<file path="config.mk">
export PLATFORM = ihp-sg13g2
export DESIGN_NAME = multicycle_ctrl_flat
export DESIGN_NICKNAME = d
export VERILOG_FILES = /design/src/rtl/multicycle_ctrl_if.sv /design/src/rtl/multicycle_ctrl.sv /design/src/flat_wrapper.sv
export SDC_FILE = /design/constraint.sdc
export NUM_CORES = 1
export LEC_CHECK = 0
export BUFFER_PORTS_ARGS = -buffer_cell sg13g2_buf_4
export CORE_MARGIN = 20
export CORE_UTILIZATION = 35
export CTS_BUF_LIST = sg13g2_buf_16
export DETAILED_ROUTE_END_ITERATION = 10
export HOLD_SLACK_MARGIN = 0.02
export SYNTH_ARGS = -nofsm -noshare
export SYNTH_HDL_FRONTEND = slang
export SYNTH_SLANG_ARGS = --single-unit
</file>
<file path="constraint.sdc">
create_clock -name clk -period 1.9 [get_ports clk]
set_input_delay 0.38 -clock clk [delete_from_list [all_inputs] [get_ports clk]]
set_output_delay 0.38 -clock clk [all_outputs]
set_load 0.03 [all_outputs]
</file>
<file path="src/rtl/multicycle_ctrl_if.sv">
// Control/status bundle between the multicycle controller and the datapath/memory side.
// master = controller, slave = datapath and memory.
interface multicycle_ctrl_if;
  logic [5:0] op_i;
  logic [5:0] funct_i;
  logic       zero_i;
  logic       mem_ready_i;
  logic       alusrca_o;
  logic       memtoreg_o;
  logic       iord_o;
  logic       regwrite_o;
  logic       regdst_o;
  logic       irwrite_o;
  logic       pcen_o;
  logic       bne_o;
  logic       j_o;
  logic       jr_o;
  logic [1:0] pcsource_o;
  logic [2:0] alusrcb_o;
  logic [2:0] alucont_o;
  logic       memread_o;
  logic       memwrite_o;
  logic [3:0] state_o;
  logic       retire_o;
  logic       err_o;

  modport master (
    input  op_i, funct_i, zero_i, mem_ready_i,
    output alusrca_o, memtoreg_o, iord_o, regwrite_o, regdst_o, irwrite_o, pcen_o,
    output bne_o, j_o, jr_o, pcsource_o, alusrcb_o, alucont_o, memread_o, memwrite_o,
    output state_o, retire_o, err_o
  );

  modport slave (
    output op_i, funct_i, zero_i, mem_ready_i,
    input  alusrca_o, memtoreg_o, iord_o, regwrite_o, regdst_o, irwrite_o, pcen_o,
    input  bne_o, j_o, jr_o, pcsource_o, alusrcb_o, alucont_o, memread_o, memwrite_o,
    input  state_o, retire_o, err_o
  );
endinterface

</file>
<file path="src/rtl/multicycle_ctrl.sv">
// Multicycle MIPS-subset control FSM: sequences one instruction FETCH..writeback,
// handshakes memory via mem_ready_i with a bounded wait, and flags illegal ops/timeouts.
module multicycle_ctrl #(
  parameter int unsigned TIMEOUT = 255
) (
  input logic                clk,
  input logic                rst,
  multicycle_ctrl_if.master  bus
);

  localparam int unsigned CntW = $clog2(TIMEOUT + 1);

  typedef enum logic [3:0] {
    StFetch   = 4'd0,
    StDecode  = 4'd1,
    StMemAdr  = 4'd2,
    StMemRd   = 4'd3,
    StMemWb   = 4'd4,
    StMemWr   = 4'd5,
    StRtypeEx = 4'd6,
    StRtypeWb = 4'd7,
    StBranch  = 4'd8,
    StAddiEx  = 4'd9,
    StAddiWb  = 4'd10,
    StJump    = 4'd11,
    StJr      = 4'd12
  } state_e;

  localparam logic [2:0] AluAnd = 3'b000;
  localparam logic [2:0] AluOr  = 3'b001;
  localparam logic [2:0] AluAdd = 3'b010;
  localparam logic [2:0] AluSub = 3'b110;
  localparam logic [2:0] AluSlt = 3'b111;

  state_e          state_q, state_d;
  logic [CntW-1:0] cnt_q, cnt_d;
  logic            err_q, err_d;
  logic            wait_st, tmo, op_ok, funct_ok;
  logic [2:0]      rt_alu;

  assign op_ok = bus.op_i inside {6'b100011, 6'b101011, 6'b000000, 6'b000100, 6'b000101,
                                  6'b001000, 6'b000010};
  assign wait_st = (state_q == StFetch) || (state_q == StMemRd) || (state_q == StMemWr);
  assign tmo = wait_st && !bus.mem_ready_i && (cnt_q == CntW'(TIMEOUT - 1));

  always_comb begin
    funct_ok = 1'b1;
    rt_alu   = 3'b000;
    case (bus.funct_i)
      6'b100000: rt_alu = AluAdd;
      6'b100010: rt_alu = AluSub;
      6'b100100: rt_alu = AluAnd;
      6'b100101: rt_alu = AluOr;
      6'b101010: rt_alu = AluSlt;
      default:   funct_ok = 1'b0;
    endcase
  end

  always_ff @(posedge clk) begin
    state_q <= state_d;
    cnt_q   <= cnt_d;
    err_q   <= err_d;
  end

  always_comb begin
    state_d = state_q;
    err_d   = err_q;
    case (state_q)
      StFetch:   if (bus.mem_ready_i) state_d = StDecode;
      StDecode: begin
        case (bus.op_i)
          6'b100011, 6'b101011: state_d = StMemAdr;
          6'b000000: state_d = (bus.funct_i == 6'b001000) ? StJr : StRtypeEx;
          6'b000100, 6'b000101: state_d = StBranch;
          6'b001000: state_d = StAddiEx;
          6'b000010: state_d = StJump;
          default: begin
            state_d = StFetch;
            err_d   = 1'b1;
          end
        endcase
      end
      StMemAdr:  state_d = (bus.op_i == 6'b100011) ? StMemRd : StMemWr;
      StMemRd:   if (bus.mem_ready_i) state_d = StMemWb;
      StMemWr:   if (bus.mem_ready_i) state_d = StFetch;
      StRtypeEx: begin
        if (funct_ok) begin
          state_d = StRtypeWb;
        end else begin
          state_d = StFetch;
          err_d   = 1'b1;
        end
      end
      StAddiEx:  state_d = StAddiWb;
      default:   state_d = StFetch;
    endcase
    if (tmo) begin
      state_d = StFetch;
      err_d   = 1'b1;
    end
    if (rst) begin
      state_d = StFetch;
      err_d   = 1'b0;
    end
  end

  // Counter restarts whenever the state is (re)entered, including a timed-out refetch.
  always_comb begin
    if (rst || tmo || (state_d != state_q)) begin
      cnt_d = '0;
    end else if (wait_st && !bus.mem_ready_i) begin
      cnt_d = cnt_q + 1'b1;
    end else begin
      cnt_d = cnt_q;
    end
  end

  always_comb begin
    bus.alusrca_o  = 1'b0;
    bus.memtoreg_o = 1'b0;
    bus.iord_o     = 1'b0;
    bus.regwrite_o = 1'b0;
    bus.regdst_o   = 1'b0;
    bus.irwrite_o  = 1'b0;
    bus.pcen_o     = 1'b0;
    bus.bne_o      = 1'b0;
    bus.j_o        = 1'b0;
    bus.jr_o       = 1'b0;
    bus.pcsource_o = 2'b00;
    bus.alusrcb_o  = 3'b000;
    bus.alucont_o  = 3'b000;
    bus.memread_o  = 1'b0;
    bus.memwrite_o = 1'b0;
    bus.retire_o   = 1'b0;
    case (state_q)
      StFetch: begin
        bus.memread_o = 1'b1;
        bus.alusrcb_o = 3'b001;
        bus.alucont_o = AluAdd;
        bus.irwrite_o = bus.mem_ready_i;
        bus.pcen_o    = bus.mem_ready_i;
      end
      StDecode: begin
        bus.alusrcb_o = 3'b011;
        bus.alucont_o = AluAdd;
        bus.retire_o  = !op_ok;
      end
      StMemAdr, StAddiEx: begin
        bus.alusrca_o = 1'b1;
        bus.alusrcb_o = 3'b100;
        bus.alucont_o = AluAdd;
      end
      StMemRd: begin
        bus.memread_o = 1'b1;
        bus.iord_o    = 1'b1;
      end
      StMemWb: begin
        bus.memtoreg_o = 1'b1;
        bus.regwrite_o = 1'b1;
        bus.retire_o   = 1'b1;
      end
      StMemWr: begin
        bus.memwrite_o = 1'b1;
        bus.iord_o     = 1'b1;
        bus.retire_o   = bus.mem_ready_i;
      end
      StRtypeEx: begin
        bus.alusrca_o = 1'b1;
        bus.alucont_o = rt_alu;
        bus.retire_o  = !funct_ok;
      end
      StRtypeWb: begin
        bus.regdst_o   = 1'b1;
        bus.regwrite_o = 1'b1;
        bus.retire_o   = 1'b1;
      end
      StBranch: begin
        bus.alusrca_o  = 1'b1;
        bus.alucont_o  = AluSub;
        bus.pcsource_o = 2'b01;
        bus.bne_o      = (bus.op_i == 6'b000101);
        bus.pcen_o     = bus.zero_i ^ (bus.op_i == 6'b000101);
        bus.retire_o   = 1'b1;
      end
      StAddiWb: begin
        bus.regwrite_o = 1'b1;
        bus.retire_o   = 1'b1;
      end
      StJump: begin
        bus.pcsource_o = 2'b10;
        bus.j_o        = 1'b1;
        bus.pcen_o     = 1'b1;
        bus.retire_o   = 1'b1;
      end
      StJr: begin
        bus.alusrca_o = 1'b1;
        bus.alusrcb_o = 3'b101;
        bus.alucont_o = AluAdd;
        bus.jr_o      = 1'b1;
        bus.pcen_o    = 1'b1;
        bus.retire_o  = 1'b1;
      end
      default: ;
    endcase
    if (rst) begin
      bus.pcen_o     = 1'b0;
      bus.irwrite_o  = 1'b0;
      bus.regwrite_o = 1'b0;
      bus.memread_o  = 1'b0;
      bus.memwrite_o = 1'b0;
      bus.retire_o   = 1'b0;
    end
  end

  assign bus.state_o = state_q;
  assign bus.err_o   = err_q;

endmodule

</file>
<file path="src/flat_wrapper.sv">
// flat-port wrapper written by rule: the top's interface ports become plain ports
module multicycle_ctrl_flat 
#(
  parameter int unsigned TIMEOUT = 255
)
  (clk, rst, bus_op_i, bus_funct_i, bus_zero_i, bus_mem_ready_i, bus_alusrca_o, bus_memtoreg_o, bus_iord_o, bus_regwrite_o, bus_regdst_o, bus_irwrite_o, bus_pcen_o, bus_bne_o, bus_j_o, bus_jr_o, bus_pcsource_o, bus_alusrcb_o, bus_alucont_o, bus_memread_o, bus_memwrite_o, bus_state_o, bus_retire_o, bus_err_o);
  multicycle_ctrl_if bus_i ();
  input logic clk;
  input logic rst;
  input wire logic [$bits(bus_i.op_i)-1:0] bus_op_i;
  input wire logic [$bits(bus_i.funct_i)-1:0] bus_funct_i;
  input wire logic [$bits(bus_i.zero_i)-1:0] bus_zero_i;
  input wire logic [$bits(bus_i.mem_ready_i)-1:0] bus_mem_ready_i;
  output wire logic [$bits(bus_i.alusrca_o)-1:0] bus_alusrca_o;
  output wire logic [$bits(bus_i.memtoreg_o)-1:0] bus_memtoreg_o;
  output wire logic [$bits(bus_i.iord_o)-1:0] bus_iord_o;
  output wire logic [$bits(bus_i.regwrite_o)-1:0] bus_regwrite_o;
  output wire logic [$bits(bus_i.regdst_o)-1:0] bus_regdst_o;
  output wire logic [$bits(bus_i.irwrite_o)-1:0] bus_irwrite_o;
  output wire logic [$bits(bus_i.pcen_o)-1:0] bus_pcen_o;
  output wire logic [$bits(bus_i.bne_o)-1:0] bus_bne_o;
  output wire logic [$bits(bus_i.j_o)-1:0] bus_j_o;
  output wire logic [$bits(bus_i.jr_o)-1:0] bus_jr_o;
  output wire logic [$bits(bus_i.pcsource_o)-1:0] bus_pcsource_o;
  output wire logic [$bits(bus_i.alusrcb_o)-1:0] bus_alusrcb_o;
  output wire logic [$bits(bus_i.alucont_o)-1:0] bus_alucont_o;
  output wire logic [$bits(bus_i.memread_o)-1:0] bus_memread_o;
  output wire logic [$bits(bus_i.memwrite_o)-1:0] bus_memwrite_o;
  output wire logic [$bits(bus_i.state_o)-1:0] bus_state_o;
  output wire logic [$bits(bus_i.retire_o)-1:0] bus_retire_o;
  output wire logic [$bits(bus_i.err_o)-1:0] bus_err_o;
  assign bus_i.op_i = bus_op_i;
  assign bus_i.funct_i = bus_funct_i;
  assign bus_i.zero_i = bus_zero_i;
  assign bus_i.mem_ready_i = bus_mem_ready_i;
  assign bus_alusrca_o = bus_i.alusrca_o;
  assign bus_memtoreg_o = bus_i.memtoreg_o;
  assign bus_iord_o = bus_i.iord_o;
  assign bus_regwrite_o = bus_i.regwrite_o;
  assign bus_regdst_o = bus_i.regdst_o;
  assign bus_irwrite_o = bus_i.irwrite_o;
  assign bus_pcen_o = bus_i.pcen_o;
  assign bus_bne_o = bus_i.bne_o;
  assign bus_j_o = bus_i.j_o;
  assign bus_jr_o = bus_i.jr_o;
  assign bus_pcsource_o = bus_i.pcsource_o;
  assign bus_alusrcb_o = bus_i.alusrcb_o;
  assign bus_alucont_o = bus_i.alucont_o;
  assign bus_memread_o = bus_i.memread_o;
  assign bus_memwrite_o = bus_i.memwrite_o;
  assign bus_state_o = bus_i.state_o;
  assign bus_retire_o = bus_i.retire_o;
  assign bus_err_o = bus_i.err_o;
  multicycle_ctrl #(.TIMEOUT(TIMEOUT)) u_core (.clk(clk), .rst(rst), .bus(bus_i));
endmodule
</file>
<file path="ihp-sg13g2_excerpts/config.mk">
# Excerpt of ihp-sg13g2/config.mk
# The design's config.mk overrides what is set with ?=.
export DONT_USE_CELLS += \
sg13g2_lgcp_1 \
sg13g2_sighold \
sg13g2_slgcp_1 \
sg13g2_dfrbp_2
export MIN_ROUTING_LAYER    ?= Metal2
export MAX_ROUTING_LAYER    ?= Metal5
</file>
<file path="ihp-sg13g2_excerpts/tech.lef">
# Excerpt of ihp-sg13g2/lef/sg13g2_tech.lef
LAYER Metal2
  TYPE ROUTING ;
  DIRECTION VERTICAL ;
  PITCH 0.48 ;
  WIDTH 0.20 ;
END Metal2
LAYER Metal3
  TYPE ROUTING ;
  DIRECTION HORIZONTAL ;
  PITCH 0.42 ;
  WIDTH 0.20 ;
END Metal3
LAYER Metal4
  TYPE ROUTING ;
  DIRECTION VERTICAL ;
  PITCH 0.48 ;
  WIDTH 0.20 ;
END Metal4
LAYER Metal5
  TYPE ROUTING ;
  DIRECTION HORIZONTAL ;
  PITCH 0.42 ;
  WIDTH 0.20 ;
END Metal5
# Excerpt of ihp-sg13g2/lef/sg13g2_stdcell.lef
SITE CoreSite
  CLASS CORE ;
  SIZE 0.48 BY 3.78 ;
END CoreSite
</file>
<file path="ihp-sg13g2_excerpts/setRC.tcl">
# Excerpt of ihp-sg13g2/setRC.tcl
# Resistance in kohm and capacitance in pF, per um of wire. Final timing uses extracted values instead.
set_layer_rc -layer Metal2 -resistance 2.53519E-03 -capacitance 1.69121E-04
set_layer_rc -layer Metal3 -resistance 1.54329E-03 -capacitance 1.82832E-04
set_layer_rc -layer Metal4 -resistance 6.31424E-04 -capacitance 1.66454E-04
set_layer_rc -layer Metal5 -resistance 6.84051E-04 -capacitance 8.57431E-05
set_wire_rc -signal -resistance 2.07259E-03 -capacitance 1.73072E-04
set_wire_rc -clock -resistance 2.48603E-03 -capacitance 1.44812E-04
</file>
<file path="ihp-sg13g2_excerpts/cells.lib">
/* Excerpt of the cell library that the flow read, with its values unchanged. Cells: for some kinds
   of gate, the type with the most instances after synthesis of the first run. It also covers part
   of the worst setup path after synthesis of the first run. Delay tables are given for some arcs of
   that path, cut to the rows and columns near its slews and loads. Where several tables fit an
   arc's edges, the slowest sets its delay; tables that set no delay on this path are left out.
   Further tables are examples, with their first few index points only. Other cells, attributes and
   tables are omitted. */
/* ihp-sg13g2/lib/sg13g2_stdcell_typ_1p20V_25C.lib */
library (sg13g2_stdcell_typ_1p20V_25C) {
  delay_model : table_lookup;
  capacitive_load_unit (1,pf);
  leakage_power_unit : "1pW";
  time_unit : "1ns";
  voltage_unit : "1V";
  nom_temperature : 25;
  nom_voltage : 1.2;
  operating_conditions (sg13g2_stdcell_typ_1p20V_25C) {
    process : 1;
    temperature : 25;
    voltage : 1.2;
  }
  power_lut_template (POWER_7x7ds1) {
    variable_1 : input_transition_time;
    variable_2 : total_output_net_capacitance;
  }
  lu_table_template (TIMING_DELAY_7x7ds1) {
    variable_1 : input_net_transition;
    variable_2 : total_output_net_capacitance;
  }
  cell (sg13g2_a21oi_1) {
    area : 9.072;
    cell_leakage_power : 114.477;
    pin (Y) {
      direction : "output";
      function : "!((A1*A2)+B1)";
      timing () {
        related_pin : "A1";
        timing_sense : negative_unate;
        timing_type : combinational;
        cell_rise (TIMING_DELAY_7x7ds1) {
          index_1 ("0.0186, 0.0966");
          index_2 ("0.0234, 0.039");
          values ( \
            "0.178703, 0.268736", \
            "0.211162, 0.301619" \
          );
        }
      }
      internal_power () {
        related_pin : "B1";
        rise_power (POWER_7x7ds1) {
          index_1 ("0.0186, 0.0966");
          index_2 ("0.001, 0.0234");
          values ( \
            "0.00220478, 0.00264468", \
            "0.00214634, 0.00240001" \
          );
        }
      }
    }
    pin (A1) {
      direction : "input";
      capacitance : 0.00301392;
    }
    pin (A2) {
      direction : "input";
      capacitance : 0.00304949;
    }
    pin (B1) {
      direction : "input";
      capacitance : 0.00287829;
    }
  }
  cell (sg13g2_a22oi_1) {
    area : 10.8486;
    pin (Y) {
      direction : "output";
      function : "!((A1*A2)+(B1*B2))";
      timing () {
        related_pin : "B2";
        timing_sense : negative_unate;
        timing_type : combinational;
        when : "(A1 * !A2)";
        cell_fall (TIMING_DELAY_7x7ds1) {
          index_1 ("0.0186, 0.0966, 0.174");
          index_2 ("0.001, 0.0234");
          values ( \
            "0.0346027, 0.128508", \
            "0.0598503, 0.170419", \
            "0.0741788, 0.206527" \
          );
        }
      }
    }
    pin (A1) {
      direction : "input";
      capacitance : 0.00310361;
    }
    pin (A2) {
      direction : "input";
      capacitance : 0.00309569;
    }
    pin (B1) {
      direction : "input";
      capacitance : 0.00303787;
    }
    pin (B2) {
      direction : "input";
      capacitance : 0.00301539;
    }
  }
  cell (sg13g2_and3_1) {
    area : 12.7008;
    pin (X) {
      direction : "output";
      function : "(A*B*C)";
      timing () {
        related_pin : "A";
        timing_sense : positive_unate;
        timing_type : combinational;
        cell_rise (TIMING_DELAY_7x7ds1) {
          index_1 ("0.0966, 0.174, 0.3294");
          index_2 ("0.001, 0.0234");
          values ( \
            "0.1217, 0.197818", \
            "0.144849, 0.222502", \
            "0.178454, 0.258423" \
          );
        }
      }
    }
    pin (A) {
      direction : "input";
      capacitance : 0.00253572;
    }
    pin (B) {
      direction : "input";
      capacitance : 0.00251441;
    }
    pin (C) {
      direction : "input";
      capacitance : 0.00252248;
    }
  }
  cell (sg13g2_buf_4) {
    area : 14.5152;
    pin (X) {
      direction : "output";
      function : "A";
      timing () {
        related_pin : "A";
        timing_sense : positive_unate;
        timing_type : combinational;
        cell_fall (TIMING_DELAY_7x7ds1) {
          index_1 ("0.0186, 0.0966");
          index_2 ("0.001, 0.0936, 0.156");
          values ( \
            "0.0624446, 0.126646, 0.162059", \
            "0.0998451, 0.165055, 0.200625" \
          );
        }
      }
    }
    pin (A) {
      direction : "input";
      capacitance : 0.00370215;
    }
  }
  cell (sg13g2_dfrbpq_1) {
    area : 48.9888;
    pin (Q) {
      direction : "output";
      function : "IQ";
      timing () {
        related_pin : "CLK";
        timing_sense : non_unate;
        timing_type : rising_edge;
        cell_fall (TIMING_DELAY_7x7ds1) {
          index_1 ("0.0186, 0.0966");
          index_2 ("0.0234, 0.039");
          values ( \
            "0.209118, 0.243731", \
            "0.246853, 0.281603" \
          );
        }
      }
    }
    pin (CLK) {
      direction : "input";
      capacitance : 0.00276968;
    }
    pin (D) {
      direction : "input";
      capacitance : 0.00141962;
    }
    pin (RESET_B) {
      direction : "input";
      capacitance : 0.00508666;
    }
    ff (IQ,IQN) {
      clear : "RESET_B'";
      clocked_on : "CLK";
      next_state : "D";
    }
  }
  cell (sg13g2_nand2_1) {
    area : 7.2576;
    cell_leakage_power : 81.2456;
    pin (Y) {
      direction : "output";
      function : "!(A*B)";
    }
    pin (A) {
      direction : "input";
      capacitance : 0.00288593;
    }
    pin (B) {
      direction : "input";
      capacitance : 0.00297812;
    }
  }
  cell (sg13g2_nor2_1) {
    area : 7.2576;
    cell_leakage_power : 82.9235;
    pin (Y) {
      direction : "output";
      function : "!(A+B)";
      internal_power () {
        related_pin : "B";
        rise_power (POWER_7x7ds1) {
          index_1 ("0.0186, 0.0966");
          index_2 ("0.001, 0.0234, 0.039");
          values ( \
            "0.00214703, 0.00254861, 0.00255102", \
            "0.00206685, 0.00230515, 0.00233929" \
          );
        }
      }
    }
    pin (A) {
      direction : "input";
      capacitance : 0.00304068;
    }
    pin (B) {
      direction : "input";
      capacitance : 0.00291906;
    }
  }
  cell (sg13g2_nor2_2) {
    area : 10.8864;
    pin (Y) {
      direction : "output";
      function : "!(A+B)";
      timing () {
        related_pin : "B";
        timing_sense : negative_unate;
        timing_type : combinational;
        cell_rise (TIMING_DELAY_7x7ds1) {
          index_1 ("0.0186, 0.0966");
          index_2 ("0.039, 0.0648");
          values ( \
            "0.144975, 0.219761", \
            "0.179925, 0.255235" \
          );
        }
      }
    }
    pin (A) {
      direction : "input";
      capacitance : 0.00580332;
    }
    pin (B) {
      direction : "input";
      capacitance : 0.00560432;
    }
  }
  cell (sg13g2_or2_1) {
    area : 9.072;
    pin (X) {
      direction : "output";
      function : "(A+B)";
      timing () {
        related_pin : "A";
        timing_sense : positive_unate;
        timing_type : combinational;
        cell_fall (TIMING_DELAY_7x7ds1) {
          index_1 ("0.0186, 0.0966");
          index_2 ("0.001, 0.0234, 0.039");
          values ( \
            "0.0927283, 0.157376, 0.193404", \
            "0.122088, 0.187558, 0.223618" \
          );
        }
      }
    }
    pin (A) {
      direction : "input";
      capacitance : 0.00246875;
    }
    pin (B) {
      direction : "input";
      capacitance : 0.00229712;
    }
  }
}
</file>
# [Cells and area after synthesis of the first run, for the excerpt's cell types]
[synth_cells_by_type] cell="nor2_1" count=23 total_area_um2=166.9
[synth_cells_by_type] cell="nand2_1" count=20 total_area_um2=145.2
[synth_cells_by_type] cell="a21oi_1" count=17 total_area_um2=154.2
[synth_cells_by_type] cell="dfrbpq_1" count=13 total_area_um2=636.9
[synth_cells_by_type] cell="a22oi_1" count=6 total_area_um2=65.1
[synth_cells_by_type] cell="or2_1" count=6 total_area_um2=54.4
[synth_cells_by_type] cell="and3_1" count=2 total_area_um2=25.4
[synth_cells_by_type] cell="nor2_2" count=2 total_area_um2=21.8
[synth_cells_by_type] cell="buf_4" count=1 total_area_um2=14.5
[synth_cells_by_type] cell="other types (23)" count=121 total_area_um2=1217.5
[synth_cells_by_type] cell="all cells" count=211 total_area_um2=2501.8

# [Slew, load and delay along the worst setup path after synthesis of the first run]
# OpenSTA, ideal clock, no wires.
[synth_launch] path_kind="register to output" launch_clk_at_ns=0.0000
[synth_arcs] cell="dfrbpq_1" pins="CLK to Q" edges="rise to fall" in_slew_ns=0.0000 fanout=2 load_cap_pF=0.0384 cell_delay_ns=0.2334
[synth_arcs] cell="buf_8" pins="A to X" edges="fall to fall" in_slew_ns=0.1233 fanout=9 load_cap_pF=0.0241 cell_delay_ns=0.1171
[synth_arcs] cell="or2_1" pins="A to X" edges="fall to fall" in_slew_ns=0.0284 fanout=1 load_cap_pF=0.0036 cell_delay_ns=0.1038
[synth_arcs] cell="buf_4" pins="A to X" edges="fall to fall" in_slew_ns=0.0336 fanout=6 load_cap_pF=0.0230 cell_delay_ns=0.0849
[synth_arcs] cell="nor2_2" pins="B to Y" edges="fall to rise" in_slew_ns=0.0328 fanout=6 load_cap_pF=0.0444 cell_delay_ns=0.1670
[synth_arcs] cell="and3_1" pins="A to X" edges="rise to rise" in_slew_ns=0.2022 fanout=1 load_cap_pF=0.0031 cell_delay_ns=0.1582
[synth_arcs] cell="a22oi_1" pins="B2 to Y" edges="rise to fall" in_slew_ns=0.0377 fanout=2 load_cap_pF=0.0061 cell_delay_ns=0.0630
[synth_arcs] cell="a21oi_1" pins="A1 to Y" edges="fall to rise" in_slew_ns=0.0667 fanout=1 load_cap_pF=0.0300 cell_delay_ns=0.2369
[synth_capture] arrival_time_ns=1.1644 t_required_ns=1.5200 setup_slack_ns=0.3556

==> report_table.html, run 1 <==
<table>
<tr><th>Metric</th><th>Value</th></tr>
<tr><th colspan="2">Detailed routing</th></tr>
<tr><td>Post-route DRC</td><td>0</td></tr>
<tr><td>Length of routed wiring on Metal2</td><td>roughly 3000 um</td></tr>
<tr><td>ANT nets after route</td><td>0</td></tr>
<tr><td>Post-Route WL</td><td>~5700 um</td></tr>
<tr><td>Via count of the routed design</td><td>approximately 1500</td></tr>
<tr><td>Routed length per instance</td><td>between 20 and 25 um</td></tr>
<tr><td>Ratio of routed vias to standard cells</td><td>around 5.7</td></tr>
<tr><td>Number of design-rule violations left by the first detailed-router iteration</td><td>around 110</td></tr>
<tr><td>DR WL Metal3</td><td>~2700 um</td></tr>
<tr><td>Detail Route Metal4 WL</td><td>around 47 um</td></tr>
<tr><td>DR pass1 iterations</td><td>4</td></tr>
<tr><th colspan="2">Final layout</th></tr>
<tr><td>Most frequent cells in the layout</td><td>buf_4, nor2_1, nand2_1</td></tr>
<tr><td>Share of cells above drive strength 1</td><td>between 10% and 20%</td></tr>
<tr><td>Summed area of non-filler cells in the final layout</td><td>0.00330 mm2</td></tr>
<tr><td>Share of the core filled with cells in the final layout</td><td>49.5%</td></tr>
<tr><td>Fillers</td><td>about 420</td></tr>
<tr><td>Leading cell type in the layout, fill and taps excluded</td><td>buf_4</td></tr>
<tr><td>Synth-to-Final Area Change</td><td>31.8%</td></tr>
<tr><td>Number of inserted diodes</td><td>0</td></tr>
<tr><td>Nets</td><td>between 200 and 300</td></tr>
<tr><th colspan="2">Power</th></tr>
<tr><td>IR Drop Worst-Case VDD</td><td>2.77 mV</td></tr>
<tr><td>Power density cells</td><td>246 mW/mm2</td></tr>
<tr><td>Pleak</td><td>between 0.2 and 0.25 uW</td></tr>
<tr><th colspan="2">CTS</th></tr>
<tr><td>H-Tree Depth</td><td>1</td></tr>
<tr><td>Clock-pin slew on the worst setup and hold paths</td><td>0.02 ns</td></tr>
<tr><td>Clock Sink Count</td><td>13</td></tr>
<tr><td>Bufs on Longest Clock Path</td><td>2</td></tr>
<tr><td>Clock root cell</td><td>buf_16</td></tr>
<tr><td>Number of gates resized after CTS</td><td>0</td></tr>
<tr><td>Count of hold buffers inserted by post-cts repair</td><td>0</td></tr>
<tr><td>Clock latency reported for the late side of the worst-skew pair</td><td>about 0.12 ns</td></tr>
<tr><td>Clock buffer count from CTS</td><td>3</td></tr>
<tr><td>CTS tree</td><td>done</td></tr>
<tr><td>Total setup buffers inserted after CTS</td><td>0</td></tr>
<tr><th colspan="2">GRT</th></tr>
<tr><td>Grt ovf</td><td>0</td></tr>
<tr><td>Antenna violations before repair</td><td>0</td></tr>
<tr><td>Number of global-route vias before repair</td><td>1606</td></tr>
<tr><td>Overall global routing resource usage</td><td>under 10%</td></tr>
<tr><td>Global-route wire length before repair</td><td>9310 um</td></tr>
<tr><td>Pin count of the biggest net entering global routing</td><td>9</td></tr>
<tr><th colspan="2">Synth</th></tr>
<tr><td>Post-synthesis share of cell area spent on xor and xnor gates</td><td>under 10%</td></tr>
<tr><td>Multiplexer area fraction after synthesis</td><td>roughly 1.5%</td></tr>
<tr><td>Cells after Synth</td><td>~210</td></tr>
<tr><td>Mean area per synthesized cell</td><td>~12 um2</td></tr>
<tr><td>Combined area of all synthesized cells</td><td>0.00250 mm2</td></tr>
<tr><td>Sequential share of the synthesized area</td><td>25.5%</td></tr>
<tr><td>Main synth FF type</td><td>dfrbpq_1</td></tr>
<tr><td>Simple-gate share of the synthesized area</td><td>approximately two fifths</td></tr>
<tr><td>Post-synthesis sequential element count</td><td>13</td></tr>
<tr><td>Warnings, synthesis</td><td>1</td></tr>
<tr><td>Share of the synthesized area in compound gates (AO/OA/AOI/OAI)</td><td>17.0%</td></tr>
<tr><td>Distinct cell type count after synthesis</td><td>32</td></tr>
<tr><td>Combinational family with the most area after synthesis</td><td>simple AND/OR/NAND/NOR gates</td></tr>
<tr><th colspan="2">Placed design</th></tr>
<tr><td>Number of input and output port buffers inserted</td><td>between 40 and 50</td></tr>
<tr><td>Worst slack after detailed placement</td><td>roughly 0.24 ns</td></tr>
<tr><td>Post-detailed-placement half-perimeter wirelength</td><td>4830 um</td></tr>
<tr><td>Weighted congestion at the end of routability-driven global placement</td><td>about 0.51</td></tr>
<tr><td>Placed instance area</td><td>about 0.0032 mm2</td></tr>
<tr><th colspan="2">Setup path</th></tr>
<tr><td>Critical Path Start Type</td><td>input port</td></tr>
<tr><td>Start-to-end type of the worst setup path</td><td>in -&gt; out</td></tr>
<tr><td>Crit. End Element</td><td>output port</td></tr>
<tr><td>Worst EP required</td><td>around 1.5 ns</td></tr>
<tr><td>Arrival time of the worst setup path</td><td>around 1.3 ns</td></tr>
<tr><td>Crit-path max FO</td><td>5</td></tr>
<tr><th colspan="2">Timing</th></tr>
<tr><td>Endpoints failing hold</td><td>0</td></tr>
<tr><td>Slew @ Worst Pin</td><td>0.290 ns</td></tr>
<tr><td>Final worst path period need</td><td>between 1.5 and 2 ns</td></tr>
<tr><td>Final setup violation count</td><td>0</td></tr>
<tr><td>Setup repair after global routing missed its margin</td><td>false</td></tr>
<tr><td>Pins over their fanout limit</td><td>0</td></tr>
<tr><td>Max Freq</td><td>just over 0.6 GHz</td></tr>
<tr><td>Setup tns final</td><td>0 ns</td></tr>
<tr><td>Worst relative slew slack</td><td>around 88%</td></tr>
<tr><td>Count of final max-slew check failures</td><td>0</td></tr>
<tr><td>Period utilization</td><td>a little under nine tenths</td></tr>
<tr><td>Worst Skew</td><td>just over 0.0009 ns</td></tr>
<tr><td>Final critical-path setup slack</td><td>between 0.2 and 0.3 ns</td></tr>
<tr><th colspan="2">Run</th></tr>
<tr><td>Number of maximum-capacitance constraint violations</td><td>0</td></tr>
<tr><th colspan="2">Floorplan</th></tr>
<tr><td>Ports</td><td>42</td></tr>
<tr><td>Initial Utilization</td><td>between 30% and 40%</td></tr>
<tr><td>Die X-Extent</td><td>around 120 um</td></tr>
<tr><td>Number of tap cells inserted</td><td>0</td></tr>
<tr><td>Floorplan row count</td><td>21</td></tr>
<tr><td>Core Area</td><td>0.00667 mm2</td></tr>
<tr><td>Die area</td><td>0.0155 mm2</td></tr>
<tr><td>Die boundary height</td><td>around 120 um</td></tr>
<tr><th colspan="2">Status</th></tr>
<tr><td>Run status</td><td>complete, no violations</td></tr>
<tr><th colspan="2">Worst hold path</th></tr>
<tr><td>Hold/Removal Path Class</td><td>reg -&gt; reg</td></tr>
</table>
==> report_power, final <==
part / internal, uW / switching [uW] / total, uW
clock network: 231 / 77.2 / 309
logic: 53.8 / 66.0 / 120
registers: 378 / 3.78 / 382
total: 663 / 147 / 810
==> cells in the mapped netlist, drive strengths merged, types with 4 or more instances <==
| master | n | area share [%] |
|---|---|---|
| o21ai | 12 | 4.4 |
| nor2b | 11 | 4.0 |
| nand2 | 20 | 5.8 |
| or2 | 6 | 2.2 |
| nand3 | 8 | 2.9 |
| nor2 | 25 | 7.5 |
| nor3 | 12 | 4.4 |
| buf | 12 | 4.6 |
| a22oi | 6 | 2.6 |
| nand2b | 6 | 2.4 |
| a21oi | 18 | 6.7 |
| xnor2 | 8 | 4.6 |
| xor2 | 4 | 2.3 |
| dfrbpq | 13 | 25 |
| nor4 | 5 | 2.6 |
| and2 | 14 | 5.1 |
| inv | 12 | 2.6 |
| nand3b | 4 | 2.0 |
==> sequential cells by signal (all words and copies together), names as in the netlist <==
| name | count |
|---|---|
| u_core.cnt_q | 8 |
| u_core.bus.state_o | 4 |
| u_core.bus.err_o | 1 |
==> worst max-delay path: stages <==
cell     delay (ns)
buf_4          0.08
nor2b_1        0.13
nand4_1        0.19
xor2_1         0.14
nand2_1        0.05
nand3_1        0.08
a21oi_1        0.08
buf_4          0.12
==> final cells by class <==
class	count	area, um2	area share, %
clock inverters	1	5.44	0.165
tie cells	13	94.3	2.86
clock buffers	3	136	4.13
repair buffers	53	682	20.7
flip-flops and latches	13	637	19.3
inverters	12	65.3	1.98
multi-input cells	173	1680	50.9
==> layer usage <==
layer	part of all wire [%]	track usage (%)	up-vias
Metal5	0	0	-
Metal4	0.82	0	0
Metal3	48	8.81	15
Metal2	52	11.8	688
Metal1	-	-	824
==> metrics by stage <==
stage	total power, uW	cells	hold WS (ns)
2_1_floorplan	452	223	0.363
3_3_place_gp	503	264	0.365
3_5_place_dp	504	264	0.354
4_1_cts	815	268	0.360
5_1_grt	836	268	0.373
6_report	810	268	0.353
==> cells by family after synthesis <==
| logic type | after synthesis |
|---|---|
| AOI/OAI and AO/OA | 42 |
| xor gates and xnor gates | 12 |
| buffers and inverters | 24 |
| DFF | 13 |
| muxes | 2 |
| other | 1 |
| and+or+nand+nor | 117 |
==> path summary, 6_finish.rpt <==
path / from / to / slack [ns] / cells past startpoint
max reg2reg: u_core.bus.state_o[0] / u_core.cnt_q[1] / 0.38 / 8
min reg2reg: u_core.bus.err_o / u_core.bus.err_o / 0.35 / 2
min: u_core.bus.err_o / u_core.bus.err_o / 0.35 / 2
max: bus_op_i[2] / bus_pcen_o / 0.26 / 8
No activity file was read; power rests on OpenSTA's default activity.
==> run 2: changes to the inputs <==
--- a/config.mk
+++ b/config.mk
@@ -7,10 +7,11 @@
 export LEC_CHECK = 0
 export BUFFER_PORTS_ARGS = -buffer_cell sg13g2_buf_4
 export CORE_MARGIN = 20
-export CORE_UTILIZATION = 35
+export CORE_UTILIZATION = 30
 export CTS_BUF_LIST = sg13g2_buf_16
 export DETAILED_ROUTE_END_ITERATION = 10
 export HOLD_SLACK_MARGIN = 0.02
+export SKIP_LAST_GASP = 1
 export SYNTH_ARGS = -nofsm -noshare
 export SYNTH_HDL_FRONTEND = slang
 export SYNTH_SLANG_ARGS = --single-unit
==> constraint.sdc (replaced) <==
create_clock -name clk -period 1.9 [get_ports clk]
set_input_delay 0.19 -clock clk [delete_from_list [all_inputs] [get_ports clk]]
set_output_delay 0.19 -clock clk [all_outputs]
set_load 0.03 [all_outputs]
==> run 2 against run 1 <==
Compared with the run above: routed wire length up 2.9%; clock power about the same; die area up 11%; hold slack worse by 0.0074 ns; critical path depth unchanged; critical path type is now reg -> reg; largest power group unchanged; highest routed layer unchanged.
==> report_table.html, run 2 (synthesis gave the netlist of run 1 again) <==
<table>
<tr><th>Metric</th><th>Value</th></tr>
<tr><th colspan="2">GRT</th></tr>
<tr><td>Number of global-route vias before repair</td><td>roughly 1500</td></tr>
<tr><td>Overall global routing resource usage</td><td>approximately 4.6%</td></tr>
<tr><td>Global-route wire length before repair</td><td>9390 um</td></tr>
<tr><td>GR peak layer</td><td>Metal2</td></tr>
<tr><td>Global routing usage on Metal4</td><td>0%</td></tr>
<tr><td>Grt ovf</td><td>0</td></tr>
<tr><td>Metal3 Resource Use GR</td><td>7.56%</td></tr>
<tr><td>Pin count of the biggest net entering global routing</td><td>9</td></tr>
<tr><td>Metal2 track demand over resource in global routing</td><td>11.5%</td></tr>
<tr><td>Antenna violations before repair</td><td>0</td></tr>
<tr><th colspan="2">Setup path</th></tr>
<tr><td>Crit. End Element</td><td>flip-flop</td></tr>
<tr><td>Crit-path max FO</td><td>8</td></tr>
<tr><td>Worst EP required</td><td>between 1.5 and 2 ns</td></tr>
<tr><td>Arrival time of the worst setup path</td><td>between 1 and 1.5 ns</td></tr>
<tr><td>Slack of the worst reg-to-reg path</td><td>0.42 ns</td></tr>
<tr><td>Critical Path Start Type</td><td>flip-flop</td></tr>
<tr><td>Start-to-end type of the worst setup path</td><td>reg -&gt; reg</td></tr>
<tr><th colspan="2">Floorplan</th></tr>
<tr><td>Die area</td><td>0.0172 mm2</td></tr>
<tr><td>Floorplan row count</td><td>23</td></tr>
<tr><td>Number of tap cells inserted</td><td>0</td></tr>
<tr><td>Ports</td><td>42</td></tr>
<tr><td>Die X-Extent</td><td>about 130 um</td></tr>
<tr><td>Die boundary height</td><td>about 130 um</td></tr>
<tr><td>Initial Utilization</td><td>around a third</td></tr>
<tr><td>Core Area</td><td>slightly below 0.008 mm2</td></tr>
<tr><th colspan="2">CTS</th></tr>
<tr><td>Clock Sink Count</td><td>13</td></tr>
<tr><td>Number of gates resized after CTS</td><td>0</td></tr>
<tr><td>H-Tree Depth</td><td>1</td></tr>
<tr><td>Clock latency reported for the late side of the worst-skew pair</td><td>approximately 0.12 ns</td></tr>
<tr><td>Count of hold buffers inserted by post-cts repair</td><td>0</td></tr>
<tr><td>Clock-pin slew on the worst setup and hold paths</td><td>0.02 ns</td></tr>
<tr><td>Total setup buffers inserted after CTS</td><td>0</td></tr>
<tr><td>CTS tree</td><td>done</td></tr>
<tr><td>Clock buffer count from CTS</td><td>3</td></tr>
<tr><td>Clock root cell</td><td>buf_16</td></tr>
<tr><td>Bufs on Longest Clock Path</td><td>2</td></tr>
<tr><th colspan="2">Detailed routing</th></tr>
<tr><td>Number of design-rule violations left by the first detailed-router iteration</td><td>75</td></tr>
<tr><td>Post-route DRC</td><td>0</td></tr>
<tr><td>DR pass1 iterations</td><td>4</td></tr>
<tr><td>Routed length per instance</td><td>21.9 um</td></tr>
<tr><td>Via count of the routed design</td><td>about 1500</td></tr>
<tr><td>Post-Route WL</td><td>between 5000 and 6000 um</td></tr>
<tr><td>Ratio of routed vias to standard cells</td><td>around 5.7</td></tr>
<tr><td>ANT nets after route</td><td>0</td></tr>
<tr><th colspan="2">Final layout</th></tr>
<tr><td>Top register by number of flip-flops</td><td>u_core.cnt_q</td></tr>
<tr><td>Most frequent cells in the layout</td><td>buf_4, nor2_1, nand2_1</td></tr>
<tr><td>Share of cells above drive strength 1</td><td>between 10% and 20%</td></tr>
<tr><td>Number of inserted diodes</td><td>0</td></tr>
<tr><td>Summed area of non-filler cells in the final layout</td><td>0.00331 mm2</td></tr>
<tr><td>Nets</td><td>286</td></tr>
<tr><td>Flip-flop count of the largest register, all copies and words added</td><td>8</td></tr>
<tr><td>Synth-to-Final Area Change</td><td>32.3%</td></tr>
<tr><td>Leading cell type in the layout, fill and taps excluded</td><td>buf_4</td></tr>
<tr><th colspan="2">Power</th></tr>
<tr><td>Power density cells</td><td>between 200 and 250 mW/mm2</td></tr>
<tr><td>Internal power component</td><td>~660 uW</td></tr>
<tr><td>Part of the power in combinational logic</td><td>between 10% and 20%</td></tr>
<tr><td>Flop pwr share</td><td>a little under half</td></tr>
<tr><td>NetSw</td><td>150 uW</td></tr>
<tr><td>Proportion of total power due to net switching</td><td>a little under a fifth</td></tr>
<tr><td>Pleak</td><td>0.300 uW</td></tr>
<tr><td>IR Drop Worst-Case VDD</td><td>roughly 2.0 mV</td></tr>
<tr><td>Part of the total power dissipated in the clock network</td><td>a little under two fifths</td></tr>
<tr><th colspan="2">Timing</th></tr>
<tr><td>Final worst path period need</td><td>~1.5 ns</td></tr>
<tr><td>Period utilization</td><td>between 70% and 80%</td></tr>
<tr><td>Final setup violation count</td><td>0</td></tr>
<tr><td>Slew @ Worst Pin</td><td>0.339 ns</td></tr>
<tr><td>Pins over their fanout limit</td><td>0</td></tr>
<tr><td>Endpoints failing hold</td><td>0</td></tr>
<tr><td>Max Freq</td><td>0.677 GHz</td></tr>
<tr><td>Worst Skew</td><td>~0.0010 ns</td></tr>
<tr><td>Worst relative slew slack</td><td>86.5%</td></tr>
<tr><td>Setup tns final</td><td>0 ns</td></tr>
<tr><td>Count of final max-slew check failures</td><td>0</td></tr>
<tr><td>Setup repair after global routing missed its margin</td><td>false</td></tr>
<tr><th colspan="2">Status</th></tr>
<tr><td>Run status</td><td>complete, no violations</td></tr>
<tr><th colspan="2">Run</th></tr>
<tr><td>Number of maximum-capacitance constraint violations</td><td>0</td></tr>
<tr><th colspan="2">Placed design</th></tr>
<tr><td>Placed instance area</td><td>0.00317 mm2</td></tr>
<tr><td>Number of input and output port buffers inserted</td><td>41</td></tr>
<tr><td>Weighted congestion at the end of routability-driven global placement</td><td>around 0.5</td></tr>
<tr><td>Post-detailed-placement half-perimeter wirelength</td><td>between 4000 and 5000 um</td></tr>
<tr><th colspan="2">Worst hold path</th></tr>
<tr><td>Hold/Removal Path Class</td><td>reg -&gt; reg</td></tr>
</table>
-- run 2: cell count changes in the layout (fill, tap and decap cells not counted), sizes merged --
cell and change:
buf +1
-- run 2: final cells by class --
class | instances | area, um2
fill | 522 | 4580
multi-input combinational | 173 | 1680
timing repair buffer | 54 | 693
sequential | 13 | 637
clock buffer | 3 | 136
tie | 13 | 94.3
inverter | 12 | 65.3
clock inverter | 1 | 5.44
-- run 2: critical path, cell delays in order (launching register included) --
cell and delay [ns]:
dfrbpq_1 0.22, buf_2 0.15, buf_2 0.11, nor2_1 0.13, a22oi_1 0.17, a21o_1 0.15, a221oi_1 0.13, buf_1 0.18
and2_1 0.11
-- run 2: power by group through the flow --
stage / combinational, uW / sequential (uW) / clock [uW]
2_1_floorplan: 65.7 / 386 / 0
3_3_place_gp: 120 / 384 / 0
3_5_place_dp: 120 / 384 / 0
4_1_cts: 121 / 381 / 314
5_1_grt: 133 / 381 / 323
6_report: 121 / 381 / 311
-- run 2: final timing paths --
path | startpoint | to | cells past startpoint
hold reg to reg | u_core.bus.err_o | u_core.bus.err_o | 2
setup reg to reg | u_core.bus.state_o[2] | u_core.cnt_q[5] | 8
setup / recovery | u_core.bus.state_o[2] | u_core.cnt_q[5] | 8
hold / removal | u_core.bus.err_o | u_core.bus.err_o | 2
-- run 2: metal layers --
metal,share of wire (%),wire length (um)
Metal2,54,3170
Metal3,46,2680
Metal4,0.63,37
Metal5,0,0
-- run 2: per-stage QoR --
| stage | instances | worst slack (ns) | total power [uW] | hold slack [ns] | utilization (%) |
|---|---|---|---|---|---|
| final | 269 | 0.423 | 813 | 0.345 | 42.0 |
| after CTS | 269 | 0.434 | 816 | 0.358 | 42.0 |
| after floorplan | 223 | 0.538 | 452 | 0.363 | - |
| after detailed placement | 265 | 0.375 | 504 | 0.352 | 40.2 |
| after global routing | 269 | 0.308 | 838 | 0.378 | 42.0 |
| after global placement | 265 | 0.414 | 504 | 0.350 | 40.2 |
